==> src/rtl/usr_seq_pkg.sv <==
// Shared definitions for the USR shift sequencer: widths, USR op codes,
// sequencer state encoding and the bit-count normalisation helper.
package usr_seq_pkg;

  localparam int DATA_WIDTH  = 32;
  localparam int COUNT_WIDTH = 6;

  localparam logic [1:0] OP_NO_OP = 2'd0;
  localparam logic [1:0] OP_LEFT  = 2'd1;
  localparam logic [1:0] OP_RIGHT = 2'd2;
  localparam logic [1:0] OP_LOAD  = 2'd3;

  typedef enum logic [2:0] {
    ST_IDLE,
    ST_LOAD,
    ST_SHIFT,
    ST_CAPTURE,
    ST_DONE
  } seq_state_e;

  // A count of 0, or one wider than the register, means a full-width transfer.
  function automatic logic [COUNT_WIDTH-1:0] normalise_count(input logic [COUNT_WIDTH-1:0] n);
    if ((n == '0) || (n > COUNT_WIDTH'(DATA_WIDTH))) return COUNT_WIDTH'(DATA_WIDTH);
    return n;
  endfunction

endpackage

==> src/rtl/usr_shift_sequencer_if.sv <==
// Word-level client port of the USR shift sequencer: start handshake,
// receive handshake and busy status.
interface usr_shift_sequencer_if;
  import usr_seq_pkg::*;

  logic                   Start_Valid_In;
  logic                   Start_Ready_Out;
  logic [DATA_WIDTH-1:0]  Tx_Data_In;
  logic [COUNT_WIDTH-1:0] Bit_Count_In;
  logic                   Direction_In;
  logic [DATA_WIDTH-1:0]  Rx_Data_Out;
  logic                   Rx_Valid_Out;
  logic                   Rx_Ready_In;
  logic                   Busy_Out;

  modport master (
    output Start_Valid_In, Tx_Data_In, Bit_Count_In, Direction_In, Rx_Ready_In,
    input  Start_Ready_Out, Rx_Data_Out, Rx_Valid_Out, Busy_Out
  );

  modport slave (
    input  Start_Valid_In, Tx_Data_In, Bit_Count_In, Direction_In, Rx_Ready_In,
    output Start_Ready_Out, Rx_Data_Out, Rx_Valid_Out, Busy_Out
  );

endinterface

==> src/rtl/usr_seq_bit_counter.sv <==
// Remaining-shift counter: loads a normalised bit count, decrements once per
// shift cycle and flags the final shift.
module usr_seq_bit_counter
  import usr_seq_pkg::*;
(
  input  logic                   Clk_In,
  input  logic                   Reset_In,
  input  logic                   Load_In,
  input  logic                   Decrement_In,
  input  logic [COUNT_WIDTH-1:0] Count_In,
  output logic                   Last_Out
);

  logic [COUNT_WIDTH-1:0] count_q;

  // NOTE: clocked state uses non-blocking (<=) so every register samples
  // pre-edge values regardless of process evaluation order.
  always_ff @(posedge Clk_In or posedge Reset_In) begin
    if (Reset_In) begin
      count_q <= '0;
    end else if (Load_In) begin
      count_q <= normalise_count(Count_In);
    end else if (Decrement_In && (count_q != '0)) begin
      count_q <= count_q - COUNT_WIDTH'(1);
    end
  end

  assign Last_Out = (count_q == COUNT_WIDTH'(1));

endmodule

==> src/rtl/usr_shift_sequencer.sv <==
// Sequencer driving a negedge-sampling USR through load, N shifts and capture.
// Optional feature macro: USR_SEQ_LOOPBACK_EN adds Loopback_In (internal serial loopback).
module usr_shift_sequencer
  import usr_seq_pkg::*;
(
  input  logic                  Clk_In,
  input  logic                  Reset_In,
  usr_shift_sequencer_if.slave  client,
  input  logic                  Serial_Line_In,
  output logic                  Serial_Line_Out,
  output logic                  USR_Enable_Out,
  output logic [1:0]            USR_Operation_Select_Out,
  output logic [DATA_WIDTH-1:0] USR_Parallel_Data_Out,
  output logic                  USR_Serial_Left_Side_Data_Out,
  output logic                  USR_Serial_Right_Side_Data_Out,
  input  logic [DATA_WIDTH-1:0] USR_Parallel_Data_In,
  input  logic                  USR_Serial_Left_Side_Data_In,
  input  logic                  USR_Serial_Right_Side_Data_In
`ifdef USR_SEQ_LOOPBACK_EN
  ,
  input  logic                  Loopback_In
`endif
);

  seq_state_e             state_q, state_d;
  logic [DATA_WIDTH-1:0]  tx_q, rx_q, rx_aligned;
  logic [COUNT_WIDTH-1:0] n_q, pad;
  logic                   dir_q, rx_valid_q, ser_out_q;
  logic                   accept, shift_last, feed_bit;

  assign accept = client.Start_Valid_In && (state_q == ST_IDLE);

  usr_seq_bit_counter u_bit_counter (
    .Clk_In       (Clk_In),
    .Reset_In     (Reset_In),
    .Load_In      (accept),
    .Decrement_In (state_q == ST_SHIFT),
    .Count_In     (client.Bit_Count_In),
    .Last_Out     (shift_last)
  );

`ifdef USR_SEQ_LOOPBACK_EN
  assign feed_bit = Loopback_In ? ser_out_q : Serial_Line_In;
`else
  assign feed_bit = Serial_Line_In;
`endif

  // NOTE: every always_comb output gets a default first, so no branch can
  // leave a signal unassigned and infer a latch.
  always_comb begin
    state_d = state_q;
    unique case (state_q)
      ST_IDLE:    if (accept) state_d = ST_LOAD;
      ST_LOAD:    state_d = ST_SHIFT;
      ST_SHIFT:   if (shift_last) state_d = ST_CAPTURE;
      ST_CAPTURE: state_d = ST_DONE;
      ST_DONE:    if (client.Rx_Ready_In) state_d = ST_IDLE;
      default:    state_d = ST_IDLE;
    endcase
  end

  always_comb begin
    USR_Enable_Out                 = 1'b0;
    USR_Operation_Select_Out       = OP_NO_OP;
    USR_Parallel_Data_Out          = '0;
    USR_Serial_Left_Side_Data_Out  = 1'b0;
    USR_Serial_Right_Side_Data_Out = 1'b0;
    case (state_q)
      ST_LOAD: begin
        USR_Enable_Out           = 1'b1;
        USR_Operation_Select_Out = OP_LOAD;
        USR_Parallel_Data_Out    = tx_q;
      end
      ST_SHIFT: begin
        USR_Enable_Out = 1'b1;
        if (dir_q) begin
          USR_Operation_Select_Out      = OP_RIGHT;
          USR_Serial_Left_Side_Data_Out = feed_bit;
        end else begin
          USR_Operation_Select_Out       = OP_LEFT;
          USR_Serial_Right_Side_Data_Out = feed_bit;
        end
      end
      ST_CAPTURE: USR_Enable_Out = 1'b1;
      default: ;
    endcase
  end

  // Received bits sit at the low end after a left shift and at the top after
  // a right shift; both are brought to a right-justified N-bit value.
  assign pad        = COUNT_WIDTH'(DATA_WIDTH) - n_q;
  assign rx_aligned = dir_q ? (USR_Parallel_Data_In >> pad)
                            : (USR_Parallel_Data_In & ({DATA_WIDTH{1'b1}} >> pad));

  always_ff @(posedge Clk_In or posedge Reset_In) begin
    if (Reset_In) begin
      state_q    <= ST_IDLE;
      tx_q       <= '0;
      n_q        <= '0;
      dir_q      <= 1'b0;
      rx_q       <= '0;
      rx_valid_q <= 1'b0;
      ser_out_q  <= 1'b0;
    end else begin
      state_q <= state_d;
      if (accept) begin
        tx_q  <= client.Tx_Data_In;
        n_q   <= normalise_count(client.Bit_Count_In);
        dir_q <= client.Direction_In;
      end
      // The USR moves at negedge, so registering its edge bit here holds each
      // outgoing bit for one whole shift cycle.
      ser_out_q <= (state_d == ST_SHIFT)
                   ? (dir_q ? USR_Serial_Right_Side_Data_In : USR_Serial_Left_Side_Data_In)
                   : 1'b0;
      if (state_q == ST_CAPTURE) begin
        rx_q       <= rx_aligned;
        rx_valid_q <= 1'b1;
      end else if ((state_q == ST_DONE) && client.Rx_Ready_In) begin
        rx_valid_q <= 1'b0;
      end
    end
  end

  assign Serial_Line_Out        = ser_out_q;
  assign client.Rx_Data_Out     = rx_q;
  assign client.Rx_Valid_Out    = rx_valid_q;
  assign client.Busy_Out        = (state_q != ST_IDLE);
  assign client.Start_Ready_Out = (state_q == ST_IDLE) && !Reset_In;

endmodule

==> src/flat_wrapper.sv <==
// flat-port wrapper written by rule: the top's interface ports become plain ports
module usr_shift_sequencer_flat import usr_seq_pkg::*;
  (Clk_In, Reset_In, Serial_Line_In, Serial_Line_Out, USR_Enable_Out, USR_Operation_Select_Out, USR_Parallel_Data_Out, USR_Serial_Left_Side_Data_Out, USR_Serial_Right_Side_Data_Out, USR_Parallel_Data_In, USR_Serial_Left_Side_Data_In, USR_Serial_Right_Side_Data_In, client_Start_Valid_In, client_Tx_Data_In, client_Bit_Count_In, client_Direction_In, client_Rx_Ready_In, client_Start_Ready_Out, client_Rx_Data_Out, client_Rx_Valid_Out, client_Busy_Out);
  usr_shift_sequencer_if client_i ();
  input  logic Clk_In;
  input  logic Reset_In;
  input  logic Serial_Line_In;
  output logic Serial_Line_Out;
  output logic USR_Enable_Out;
  output logic [1:0] USR_Operation_Select_Out;
  output logic [DATA_WIDTH-1:0] USR_Parallel_Data_Out;
  output logic USR_Serial_Left_Side_Data_Out;
  output logic USR_Serial_Right_Side_Data_Out;
  input  logic [DATA_WIDTH-1:0] USR_Parallel_Data_In;
  input  logic USR_Serial_Left_Side_Data_In;
  input  logic USR_Serial_Right_Side_Data_In;
  input wire logic [$bits(client_i.Start_Valid_In)-1:0] client_Start_Valid_In;
  input wire logic [$bits(client_i.Tx_Data_In)-1:0] client_Tx_Data_In;
  input wire logic [$bits(client_i.Bit_Count_In)-1:0] client_Bit_Count_In;
  input wire logic [$bits(client_i.Direction_In)-1:0] client_Direction_In;
  input wire logic [$bits(client_i.Rx_Ready_In)-1:0] client_Rx_Ready_In;
  output wire logic [$bits(client_i.Start_Ready_Out)-1:0] client_Start_Ready_Out;
  output wire logic [$bits(client_i.Rx_Data_Out)-1:0] client_Rx_Data_Out;
  output wire logic [$bits(client_i.Rx_Valid_Out)-1:0] client_Rx_Valid_Out;
  output wire logic [$bits(client_i.Busy_Out)-1:0] client_Busy_Out;
  assign client_i.Start_Valid_In = client_Start_Valid_In;
  assign client_i.Tx_Data_In = client_Tx_Data_In;
  assign client_i.Bit_Count_In = client_Bit_Count_In;
  assign client_i.Direction_In = client_Direction_In;
  assign client_i.Rx_Ready_In = client_Rx_Ready_In;
  assign client_Start_Ready_Out = client_i.Start_Ready_Out;
  assign client_Rx_Data_Out = client_i.Rx_Data_Out;
  assign client_Rx_Valid_Out = client_i.Rx_Valid_Out;
  assign client_Busy_Out = client_i.Busy_Out;
  usr_shift_sequencer u_core (.Clk_In(Clk_In), .Reset_In(Reset_In), .client(client_i), .Serial_Line_In(Serial_Line_In), .Serial_Line_Out(Serial_Line_Out), .USR_Enable_Out(USR_Enable_Out), .USR_Operation_Select_Out(USR_Operation_Select_Out), .USR_Parallel_Data_Out(USR_Parallel_Data_Out), .USR_Serial_Left_Side_Data_Out(USR_Serial_Left_Side_Data_Out), .USR_Serial_Right_Side_Data_Out(USR_Serial_Right_Side_Data_Out), .USR_Parallel_Data_In(USR_Parallel_Data_In), .USR_Serial_Left_Side_Data_In(USR_Serial_Left_Side_Data_In), .USR_Serial_Right_Side_Data_In(USR_Serial_Right_Side_Data_In));
endmodule
==> config.mk <==
export PLATFORM = asap7
export DESIGN_NAME = usr_shift_sequencer_flat
export DESIGN_NICKNAME = d
export VERILOG_FILES = /design/src/rtl/usr_seq_pkg.sv /design/src/rtl/usr_shift_sequencer_if.sv /design/src/rtl/usr_seq_bit_counter.sv /design/src/rtl/usr_shift_sequencer.sv /design/src/flat_wrapper.sv
export SDC_FILE = /design/constraint.sdc
export NUM_CORES = 1
export LEC_CHECK = 0
export ABC_AREA = 1
export BUFFER_PORTS_ARGS = -buffer_cell BUFx2_ASAP7_75t_R
export CORE_ASPECT_RATIO = 1.5
export CORE_MARGIN = 1.5
export CORE_UTILIZATION = 52
export CORNER = BC
export DETAILED_ROUTE_END_ITERATION = 6
export PLACE_DENSITY = 0.83
export SYNTH_ARGS = -nofsm -noshare
export SYNTH_HDL_FRONTEND = slang
export SYNTH_SLANG_ARGS = --single-unit
export TNS_END_PERCENT = 100
==> constraint.sdc <==
# times in ps, capacitances in fF
create_clock -name Clk_In -period 521 [get_ports Clk_In]
set_input_delay 52.1 -clock Clk_In [delete_from_list [all_inputs] [get_ports Clk_In]]
set_output_delay 52.1 -clock Clk_In [all_outputs]
set_load 0.5 [all_outputs]
==> impl_metrics.tcl, run 1 <==
set metrics [dict create \
    maxSlewHeadroom_pct 31.24 \
    skew_ps 2.938 \
    cp_data_required_time_ps 557 \
    cts_tree "built" \
    synth_comb_area_leader "compound AO/OA/AOI/OAI gates" \
    portBuffers 150 \
    grt_max_degree 51 \
    wl_per_cell_microns 2.250 \
    dp_hpwl_mm 2.073 \
    slowest_delay_ps 83 \
    outcome "finished, final reports clean" \
    globalRouteTotalUtil_pct 10.77 \
    tns_ps 0 \
    hold_start "client_Tx_Data_In[22]" \
    antenna_cells 0 \
    worst-setup-path-type "flip-flop to flip-flop" \
    multi_input_area_sq_um 61.28 \
    grt_pass1_wl_mm 3.947 \
    hold_buffers 0 \
    num_rows 62 \
    power_density_nw_per_um2 21480 \
    synth-simple-area-share_pct 28.32 \
    worstPathCellList "NAND2x2 -> XOR2x2 -> INVx4 -> NAND3x1 -> AOI21x1 -> OAI21x1 -> AO21x2" \
    grt_pass1_vias 7512 \
    synth_area_per_cell_sq_um 0.1219 \
    synth_seq_cells 82 \
    initial_core_util_pct 53.03 \
    core-area_sq_um 189.8 \
    dr.pass1.iters 4 \
    die_w_microns 14.36 \
    worstPathMaxFanout 34 \
    yosysUniqueCellTypes 38 \
    drc 0 \
    fin_ws_ps 157.9 \
    startpoint_type "flip-flop" \
    cts_setup_buffers 0 \
    max-cap-violations 0 \
    pre_cts_ws_ps 171.6 \
    final_area_sq_um 116.6 \
    path_clk_slew_ps 19 \
    finalWirelength_mm 2.592 \
    h-tree-depth 3 \
    dieArea_sq_um 287.8 \
    synthAdderAreaFrac_pct 0 \
    fin_crit_sh_pct 69.69 \
    io_pins 151 \
    clock-sinks 82 \
    async_flop_share_pct 100.0 \
    fin_crit_ps 363.1 \
    cts_resized 0 \
    vdd_ir_drop_max_mv 5.861 \
    gp_congestion 0.6078 \
    drtAntennaViolNets 0 \
    drive_above_1_share_pct 22.08 \
    synthCells 826 \
    dpl_cell_area_sq_um 115.1 \
    r2r_start "u_core.n_q[1]" \
    fmax_mhz 2754 \
    cts_root_buf "BUFx4" \
    cp-end-kind "flip-flop" \
    startpoint "u_core.n_q[1]" \
    final_cell_mix "152 x BUFx2, 118 x NOR2x1, 107 x NAND2x1, 100 x AO21x1, 97 x OAI21x1" \
    synthFlopType "DFFASRHQNx1" \
    p_leak_nw 56.58 \
    synth_xor_area_share_pct 0.7966 \
    synth_area_sq_um 100.7 \
    clockBufferDepth 2 \
    fill_cells 1070 \
    synth_compound_area_share_pct 31.76 \
    ys_warn_count 1 \
    slew_viol_final 0 \
    ys_seq_area_share_pct 30.88 \
    regArea_sq_um 31.08 \
    hold_class "input port to flip-flop" \
    grt_overflow 0 \
    critPathSlowestCell "XOR2x2" \
    tightest_slew_ps 220.0 \
    hold_violations 0 \
    num_vias 8221 \
    setup_viol 0 \
    final_nets 1102 \
    mostFrequentLayoutCell "BUFx2" \
    die_h_microns 20.04 \
    grt_setup_unrepaired "no" \
    vias_per_cell 7.136 \
    drtIter0Drc 173 \
    area_delta_synth_final_pct 15.85 \
    clk_latency_ps 48 \
    crit_arrival_ps 399 \
    cts_buffers 9 \
]
==> per-layer routing <==
layer | GRT usage (%) | vias up | routed length (microns)
M7 | 0 | - | 0
M6 | 0 | 0 | 0
M5 | 4.188 | 0 | 140
M4 | 4.419 | 101 | 324
M3 | 23.54 | 626 | 1357
M2 | 20.13 | 4457 | 769
M1 | - | 3037 | -
==> critical path, delay by kind of cell (launching register included) <==
kind | cells | cell delay [ps]
compound gates | 3 | 54
xor+xnor | 1 | 83
buf+inv | 1 | 54
flops | 1 | 62
simple gates | 2 | 62
==> synthesized netlist by cell type, types with 2 or more instances <==
cell         number  share of area (%)
AND2x2           19                1.7
AND3x1           29                2.5
AND5x1            2               0.23
AO21x1          100                8.7
AO21x2            2               0.20
AOI21x1          70                8.1
BUFx2            35                2.5
BUFx3             8               0.70
BUFx4f            3               0.35
BUFx6f            5               0.72
DFFASRHQNx1      82                 31
INVx1            77                3.3
INVx2             4               0.23
INVx6             2               0.23
NAND2x1         107                9.3
NAND2x2           3               0.43
NAND3x1           6               0.96
NOR2x1          118                 10
NOR2x2            3               0.43
NOR3x1           10                1.6
OA21x2           12                1.2
OAI21x1          97                 11
OAI22x1          11                1.6
OR2x2             2               0.17
OR4x1             2               0.20
OR5x1             2               0.23
XOR2x2            4               0.64
==> kinds of logic after synthesis <==
group / after synthesis
simple gates: 306
compound gates: 297
buf+inv: 135
flops: 82
xor+xnor: 5
other cells: 1
==> layout make-up <==
type,count,area share (%)
well taps,124,3.101
clock inverters,2,0.1250
clock buffers,13,1.213
flip-flops and latches,82,26.66
inverters,84,3.376
tie cells,82,3.076
multi-input cells,608,52.55
repair buffers,157,9.902
==> state kept, by name, indices dropped and copies added, names as in the netlist <==
register,flops
u_core.client.Rx_Data_Out,32
u_core.tx_q,32
u_core.n_q,6
u_core.u_bit_counter.count_q,6
u_core.state_q,3
u_core.Serial_Line_Out,1
u_core.client.Rx_Valid_Out,1
u_core.dir_q,1
==> worst paths after layout <==
kind / depth (start not counted) / slack (ps) / to
max: 7 / 158 / u_core.client.Rx_Data_Out[18]
min: 2 / 14 / u_core.tx_q[22]
max reg2reg: 7 / 158 / u_core.client.Rx_Data_Out[18]
min reg2reg: 1 / 37 / u_core.u_bit_counter.count_q[4]
max in group asynchronous: 3 / 379 / u_core.client.Rx_Data_Out[12]
min in group asynchronous: 2 / 28 / u_core.tx_q[8]
==> power breakdown <==
part           internal [W]  switching (W)  total, W
Clock             0.0000653      0.0000805  0.000146
Combinational      0.000699        0.00118   0.00188
Sequential         0.000379       0.000101  0.000479
==> per-stage QoR <==
stage	power, W	instances	hold slack [ps]	utilization (%)
5_1_grt	0.002577	1152	11.68	61.43
3_3_place_gp	0.002325	1137	36.76	60.61
4_1_cts	0.002481	1152	13.09	61.43
3_5_place_dp	0.002338	1137	37.22	60.61
2_1_floorplan	0.002101	907	35.89	-
6_report	0.002505	1152	13.88	61.43
(Power assumes the default switching activity.)
==> run 2: changes to the inputs <==
--- a/config.mk
+++ b/config.mk
@@ -12,7 +12,7 @@
 export CORE_UTILIZATION = 52
 export CORNER = BC
 export DETAILED_ROUTE_END_ITERATION = 6
-export PLACE_DENSITY = 0.83
+export PLACE_DENSITY = 0.86
 export SYNTH_ARGS = -nofsm -noshare
 export SYNTH_HDL_FRONTEND = slang
 export SYNTH_SLANG_ARGS = --single-unit
==> constraint.sdc (replaced) <==
# times in ps, capacitances in fF
create_clock -name Clk_In -period 330 [get_ports Clk_In]
set_input_delay 33 -clock Clk_In [delete_from_list [all_inputs] [get_ports Clk_In]]
set_output_delay 33 -clock Clk_In [all_outputs]
set_load 0.5 [all_outputs]
==> run 2 against run 1 <==
  * Final cell count is 4.2% higher
  * Sequential power rose by 58%
  * Wire length is 1.2% higher
  * Clock power up 98%
  * Sequential cell count unchanged
  * Critical path type unchanged
==> impl_metrics.tcl, run 2 (synthesis gave the netlist of run 1 again) <==
set metrics [dict create \
    grt_setup_unrepaired "no" \
    final_cell_mix "187 x BUFx2, 118 x NOR2x1, 107 x NAND2x1, 100 x AO21x1, 97 x OAI21x1" \
    cts_tree "built" \
    grt_max_degree 50 \
    fill_cells 986 \
    fmax_mhz 3562 \
    max-cap-violations 0 \
    setup_viol 0 \
    highest_layer "M6" \
    drc 0 \
    vdd_ir_drop_max_mv 11.61 \
    cp_data_required_time_ps 367 \
    final_nets 1149 \
    vias_per_cell 6.966 \
    cp.depth 9 \
    cts_buffers 9 \
    startpoint_type "flip-flop" \
    cp-end-kind "flip-flop" \
    regArea_sq_um 31.08 \
    clk_latency_ps 50 \
    wl_per_cell_microns 2.187 \
    cp_top_family "simple AND/OR/NAND/NOR gates" \
    initial_core_util_pct 53.03 \
    dieArea_sq_um 287.8 \
    cts_root_buf "BUFx4" \
    drtAntennaViolNets 0 \
    slowest_delay_ps 64 \
    pwr-share-comb_pct 73.9 \
    wl_m4_microns 343 \
    clock_power_share_pct 7.2 \
    hold_depth 3 \
    outcome "finished, final reports clean" \
    p_sw_w 0.002180 \
    hold_violations 0 \
    clockBufferDepth 2 \
    mostFrequentLayoutCell "BUFx2" \
    slew_viol_final 0 \
    switching_share_pct 54.39 \
    area_delta_synth_final_pct 20.37 \
    power_frac_seq_pct 18.9 \
    fin_crit_sh_pct 85.07 \
    worst-setup-path-type "flip-flop to flip-flop" \
    drt-m2-wl_microns 750 \
    crit_buf_inv 1 \
    finalWirelength_mm 2.624 \
    p_int_w 0.001827 \
    grt_pass1_vias 7783 \
    fin_crit_ps 280.7 \
    maxSlewHeadroom_pct 58.90 \
    grt_pass1_wl_mm 4.060 \
    crit_arrival_ps 318 \
    gp_congestion 0.6169 \
    io_pins 151 \
    ff2ff_path_depth 9 \
    tns_ps 0 \
    dpl_cell_area_sq_um 116.2 \
    worstPathCellList "BUFx3 -> NOR2x1 -> NOR2x1 -> NAND2x1 -> NAND3x1 -> AND2x2 -> AO21x1 -> NAND2x1 -> OAI21x1" \
    portBuffers 150 \
    h-tree-depth 3 \
    drtIter0Drc 165 \
    worstPathMaxFanout 32 \
    worst_hold_slack_ps 3.863 \
    die_w_microns 14.36 \
    drive_above_1_share_pct 25.56 \
    critPathSlowestCell "DFFASRHQNx1" \
    grt_overflow 0 \
    antenna_cells 0 \
    cts_setup_buffers 0 \
    num_rows 62 \
    dp_hpwl_mm 2.068 \
    dr.pass1.iters 4 \
    final_area_sq_um 121.2 \
    path_clk_slew_ps 20 \
    skew_ps 3.102 \
    die_h_microns 20.04 \
    num_vias 8359 \
    core-area_sq_um 189.8 \
    hold_class "input port to flip-flop" \
    power_density_nw_per_um2 33070 \
    p_leak_nw 59.74 \
    m3WireLength_mm 1.354 \
    multi_input_area_sq_um 61.28 \
    clock-sinks 82 \
    globalRouteTotalUtil_pct 11.06 \
    tightest_slew_ps 131.5 \
]
## run 2: changes by cell type in the layout (fill, tap and decap cells not counted), sizes merged
cell     delta
BUF        +47
CKINVDC     +1
## run 2: tightest hold or removal path: stages
cell and delay, ps:
BUFx2 10, AND3x1 11, AO21x1 12
## run 2: metrics by stage
stage / instances / setup slack, ps / utilization, % / power (W)
6_report: 1200 / 49.28 / 63.82 / 0.004007
5_1_grt: 1200 / 42.71 / 63.82 / 0.004141
4_1_cts: 1200 / 57.82 / 63.82 / 0.003986
3_5_place_dp: 1147 / 62.75 / 61.19 / 0.003688
3_3_place_gp: 1147 / 65.89 / 61.19 / 0.003665
2_1_floorplan: 907 / 49.58 / - / 0.003317
## run 2: worst paths after layout
check,start,to,slack (ps)
max,u_core.n_q[0],u_core.client.Rx_Data_Out[8],49
min,client_Direction_In,u_core.dir_q,4
max reg2reg,u_core.n_q[0],u_core.client.Rx_Data_Out[8],49
min reg2reg,u_core.u_bit_counter.count_q[4],u_core.u_bit_counter.count_q[4],37
max in group asynchronous,Reset_In,u_core.tx_q[2],280
min in group asynchronous,Reset_In,u_core.client.Rx_Data_Out[16],7
## run 2: area by class of cell
cell class,count,share of cell area [%]
clock buffer,13,1.480
clock inverter,3,0.4212
inverter,84,3.249
multi-input combinational,608,50.58
sequential,82,25.66
tap,124,2.984
tie,82,2.960
timing repair buffer,204,12.67
## run 2: power groups by stage
stage / sequential, W / clock (W) / combinational, W
finish: 0.000757 / 0.000289 / 0.00296
global route: 0.000766 / 0.000304 / 0.00307
CTS: 0.000757 / 0.000292 / 0.00294
global placement: 0.000763 / 0 / 0.00290
detailed placement: 0.000765 / 0 / 0.00292
floorplan: 0.000736 / 0 / 0.00258
## run 2: what timing repair did
item,CTS,global route
hold buffers,37,0
gates resized for setup,0,0
hold endpoints to repair,38,0
## run 2: layer usage
layer / up-vias / track usage (%)
M2: 4468 / 20.76
M7: - / 0
M1: 3132 / -
M3: 639 / 23.73
M6: 0 / 0
M4: 116 / 4.080
M5: 4 / 5.315
==> run 3: changes to the inputs <==
--- a/config.mk
+++ b/config.mk
@@ -7,12 +7,15 @@
 export LEC_CHECK = 0
 export ABC_AREA = 1
 export BUFFER_PORTS_ARGS = -buffer_cell BUFx2_ASAP7_75t_R
+export CELL_PAD_IN_SITES_DETAIL_PLACEMENT = 0
+export CELL_PAD_IN_SITES_GLOBAL_PLACEMENT = 1
 export CORE_ASPECT_RATIO = 1.5
 export CORE_MARGIN = 1.5
-export CORE_UTILIZATION = 52
+export CORE_UTILIZATION = 40
 export CORNER = BC
 export DETAILED_ROUTE_END_ITERATION = 6
-export PLACE_DENSITY = 0.86
+export PLACE_DENSITY = 0.85
+export RECOVER_POWER = 100
 export SYNTH_ARGS = -nofsm -noshare
 export SYNTH_HDL_FRONTEND = slang
 export SYNTH_SLANG_ARGS = --single-unit
==> run 3 against run 2 <==
  * Total power fell by 1.0%
  * Clock-buffer cell count decreased by 1
  * Combinational power about the same
  * Die area grew 24%
  * Clock power down 14%
  * Maximum frequency shrank 6.8%
  * Setup slack worse by 20 ps
  * Final area fell by 0.59%
  * Largest cell class unchanged
  * Global-route usage shrank 1.5 points
  * Sequential power about the same
  * Hold slack got worse by 0.49 ps
  * Via count shrank 0.85%
==> impl_metrics.tcl, run 3 (synthesis gave the netlist of run 1 again) <==
set metrics [dict create \
    cp_top_family "simple AND/OR/NAND/NOR gates" \
    portBuffers 150 \
    final_nets 1146 \
    crit_path_end "u_core.client.Rx_Data_Out[7]" \
    startpoint "u_core.n_q[0]" \
    grt_setup_unrepaired "no" \
    gp_congestion 0.5717 \
    vias_per_cell 6.821 \
    cp-end-kind "flip-flop" \
    final_area_sq_um 120.4 \
    globalRouteTotalUtil_pct 9.593 \
    worst_hold_slack_ps 3.369 \
    reg2reg_to "u_core.client.Rx_Data_Out[7]" \
    die_w_microns 15.95 \
    startpoint_type "flip-flop" \
    path_clk_slew_ps 21 \
    clockBufferDepth 2 \
    area_delta_synth_final_pct 19.66 \
    worstPathMaxFanout 12 \
    setup_viol 0 \
    cts_setup_buffers 0 \
    dieArea_sq_um 357.8 \
    hold_violations 0 \
    drc 0 \
    maxSlewHeadroom_pct 33.89 \
    crit_buf_inv 1 \
    num_vias 8288 \
    cp.depth 9 \
    max-cap-violations 0 \
    critPathSlowestCell "DFFASRHQNx1" \
    dp_cells 1164 \
    mostFrequentLayoutCell "BUFx2" \
    grt_overflow 0 \
    vdd_ir_drop_max_mv 9.624 \
    tns_ps 0 \
    crit_arrival_ps 336 \
    final_cell_mix "192 x BUFx2, 118 x NOR2x1, 109 x NAND2x1, 100 x AO21x1, 97 x OAI21x1" \
    dp_hpwl_mm 2.256 \
    gr-usage-m2_pct 18.16 \
    io_pins 151 \
    worstPathCellList "NAND2x1 -> NOR2x2 -> NAND2x1 -> XOR2x2 -> AND2x2 -> INVx2 -> OA21x2 -> NOR2x1 -> OAI21x1" \
    slowest_delay_ps 66 \
    fill_cells 1354 \
    fmax_mhz 3322 \
    antenna_cells 0 \
    die_h_microns 22.43 \
    grtUsagem4_pct 3.688 \
    drtIter0Drc 176 \
    ff2ff_path_depth 9 \
    dr.pass1.iters 4 \
    h-tree-depth 3 \
    clock-sinks 82 \
    cts_buffers 9 \
    wl_per_cell_microns 2.347 \
    clk_latency_ps 49 \
    cts_tree "built" \
    num_rows 71 \
    core-area_sq_um 247.4 \
    cp_data_required_time_ps 365 \
    drive_above_1_share_pct 25.07 \
    grt_pass1_wl_mm 4.274 \
    finalWirelength_mm 2.851 \
    drtAntennaViolNets 0 \
    path_common_cell "NAND2x1" \
    grt_max_degree 52 \
    grt.busiest_layer "M3" \
    worst-setup-path-type "flip-flop to flip-flop" \
    globalRoutem3Util_pct 21.35 \
    p_leak_nw 58.57 \
    hold_buffers 35 \
    r2r_start "u_core.n_q[0]" \
    cts_resized 0 \
    power_density_nw_per_um2 32920 \
    slew_viol_final 0 \
    fin_crit_sh_pct 91.23 \
    outcome "finished, final reports clean" \
    initial_core_util_pct 40.69 \
    skew_ps 3.476 \
    tightest_slew_ps 211.6 \
    fin_cells 1215 \
    reg2reg_slack_ps 29 \
    fin_crit_ps 301.1 \
    hold_class "input port to flip-flop" \
    dpl_cell_area_sq_um 116.5 \
    grt_pass1_vias 7711 \
    cts_root_buf "BUFx4" \
]
-- run 3: cell count changes in the layout (fill, tap and decap cells not counted), moves of 2 or more --
| cell | delta |
|---|---|
| BUFx12 | -3 |
| BUFx2 | +5 |
| BUFx3 | -4 |
| BUFx6f | -3 |
| INVx5 | +3 |
| NAND2x1 | +2 |
| NAND2x2 | -2 |
-- run 3: per-stage QoR --
stage | worst slack, ps | util [%] | power [W]
final | 28.94 | 48.68 | 0.003966
after global routing | 20.19 | 48.68 | 0.004108
after CTS | 51.64 | 48.82 | 0.003963
after detailed placement | 55.72 | 47.08 | 0.003708
after global placement | 57.47 | 47.08 | 0.003696
after floorplan | 49.58 | - | 0.003317
-- run 3: area by class of cell --
type | instances | area (sq um) | area share [%]
repair buffers | 201 | 14.86 | 12.34
well taps | 142 | 4.141 | 3.438
inverters | 84 | 3.922 | 3.256
flip-flops and latches | 82 | 31.08 | 25.81
clock buffers | 12 | 1.341 | 1.114
multi-input cells | 608 | 61.10 | 50.73
clock inverters | 4 | 0.4082 | 0.3389
tie cells | 82 | 3.587 | 2.978
-- run 3: worst reg2reg max path, stage by stage (launching register included) --
cell and delay (ps):
DFFASRHQNx1 66, NAND2x1 34, NOR2x2 14, NAND2x1 16, XOR2x2 47, AND2x2 42
INVx2 29, OA21x2 20, NOR2x1 9, OAI21x1 9
-- run 3: worst min-delay path by stage --
stage	startpoint	to	slack [ps]	depth (start not counted)
finish	USR_Parallel_Data_In[0]	u_core.client.Rx_Data_Out[0]	3	3
global route	USR_Parallel_Data_In[0]	u_core.client.Rx_Data_Out[0]	0.4	3
CTS	USR_Parallel_Data_In[0]	u_core.client.Rx_Data_Out[0]	2	3
detailed placement	u_core.u_bit_counter.count_q[4]	u_core.u_bit_counter.count_q[4]	38	1
global placement	u_core.u_bit_counter.count_q[4]	u_core.u_bit_counter.count_q[4]	37	1
floorplan	u_core.u_bit_counter.count_q[4]	u_core.u_bit_counter.count_q[4]	36	1
-- run 3: where the power goes --
part	internal, W	switching (W)	total [W]
logic	0.00108	0.00188	0.00296
registers	0.000597	0.000160	0.000757
clock network	0.000106	0.000143	0.000249
total	0.00178	0.00218	0.00397
-- run 3: routing by layer --
| metal | vias up | wire length [microns] |
|---|---|---|
| M7 | - | 0 |
| M6 | 0 | 0 |
| M5 | 0 | 134 |
| M4 | 97 | 285 |
| M3 | 525 | 1539 |
| M2 | 4540 | 892 |
| M1 | 3126 | - |
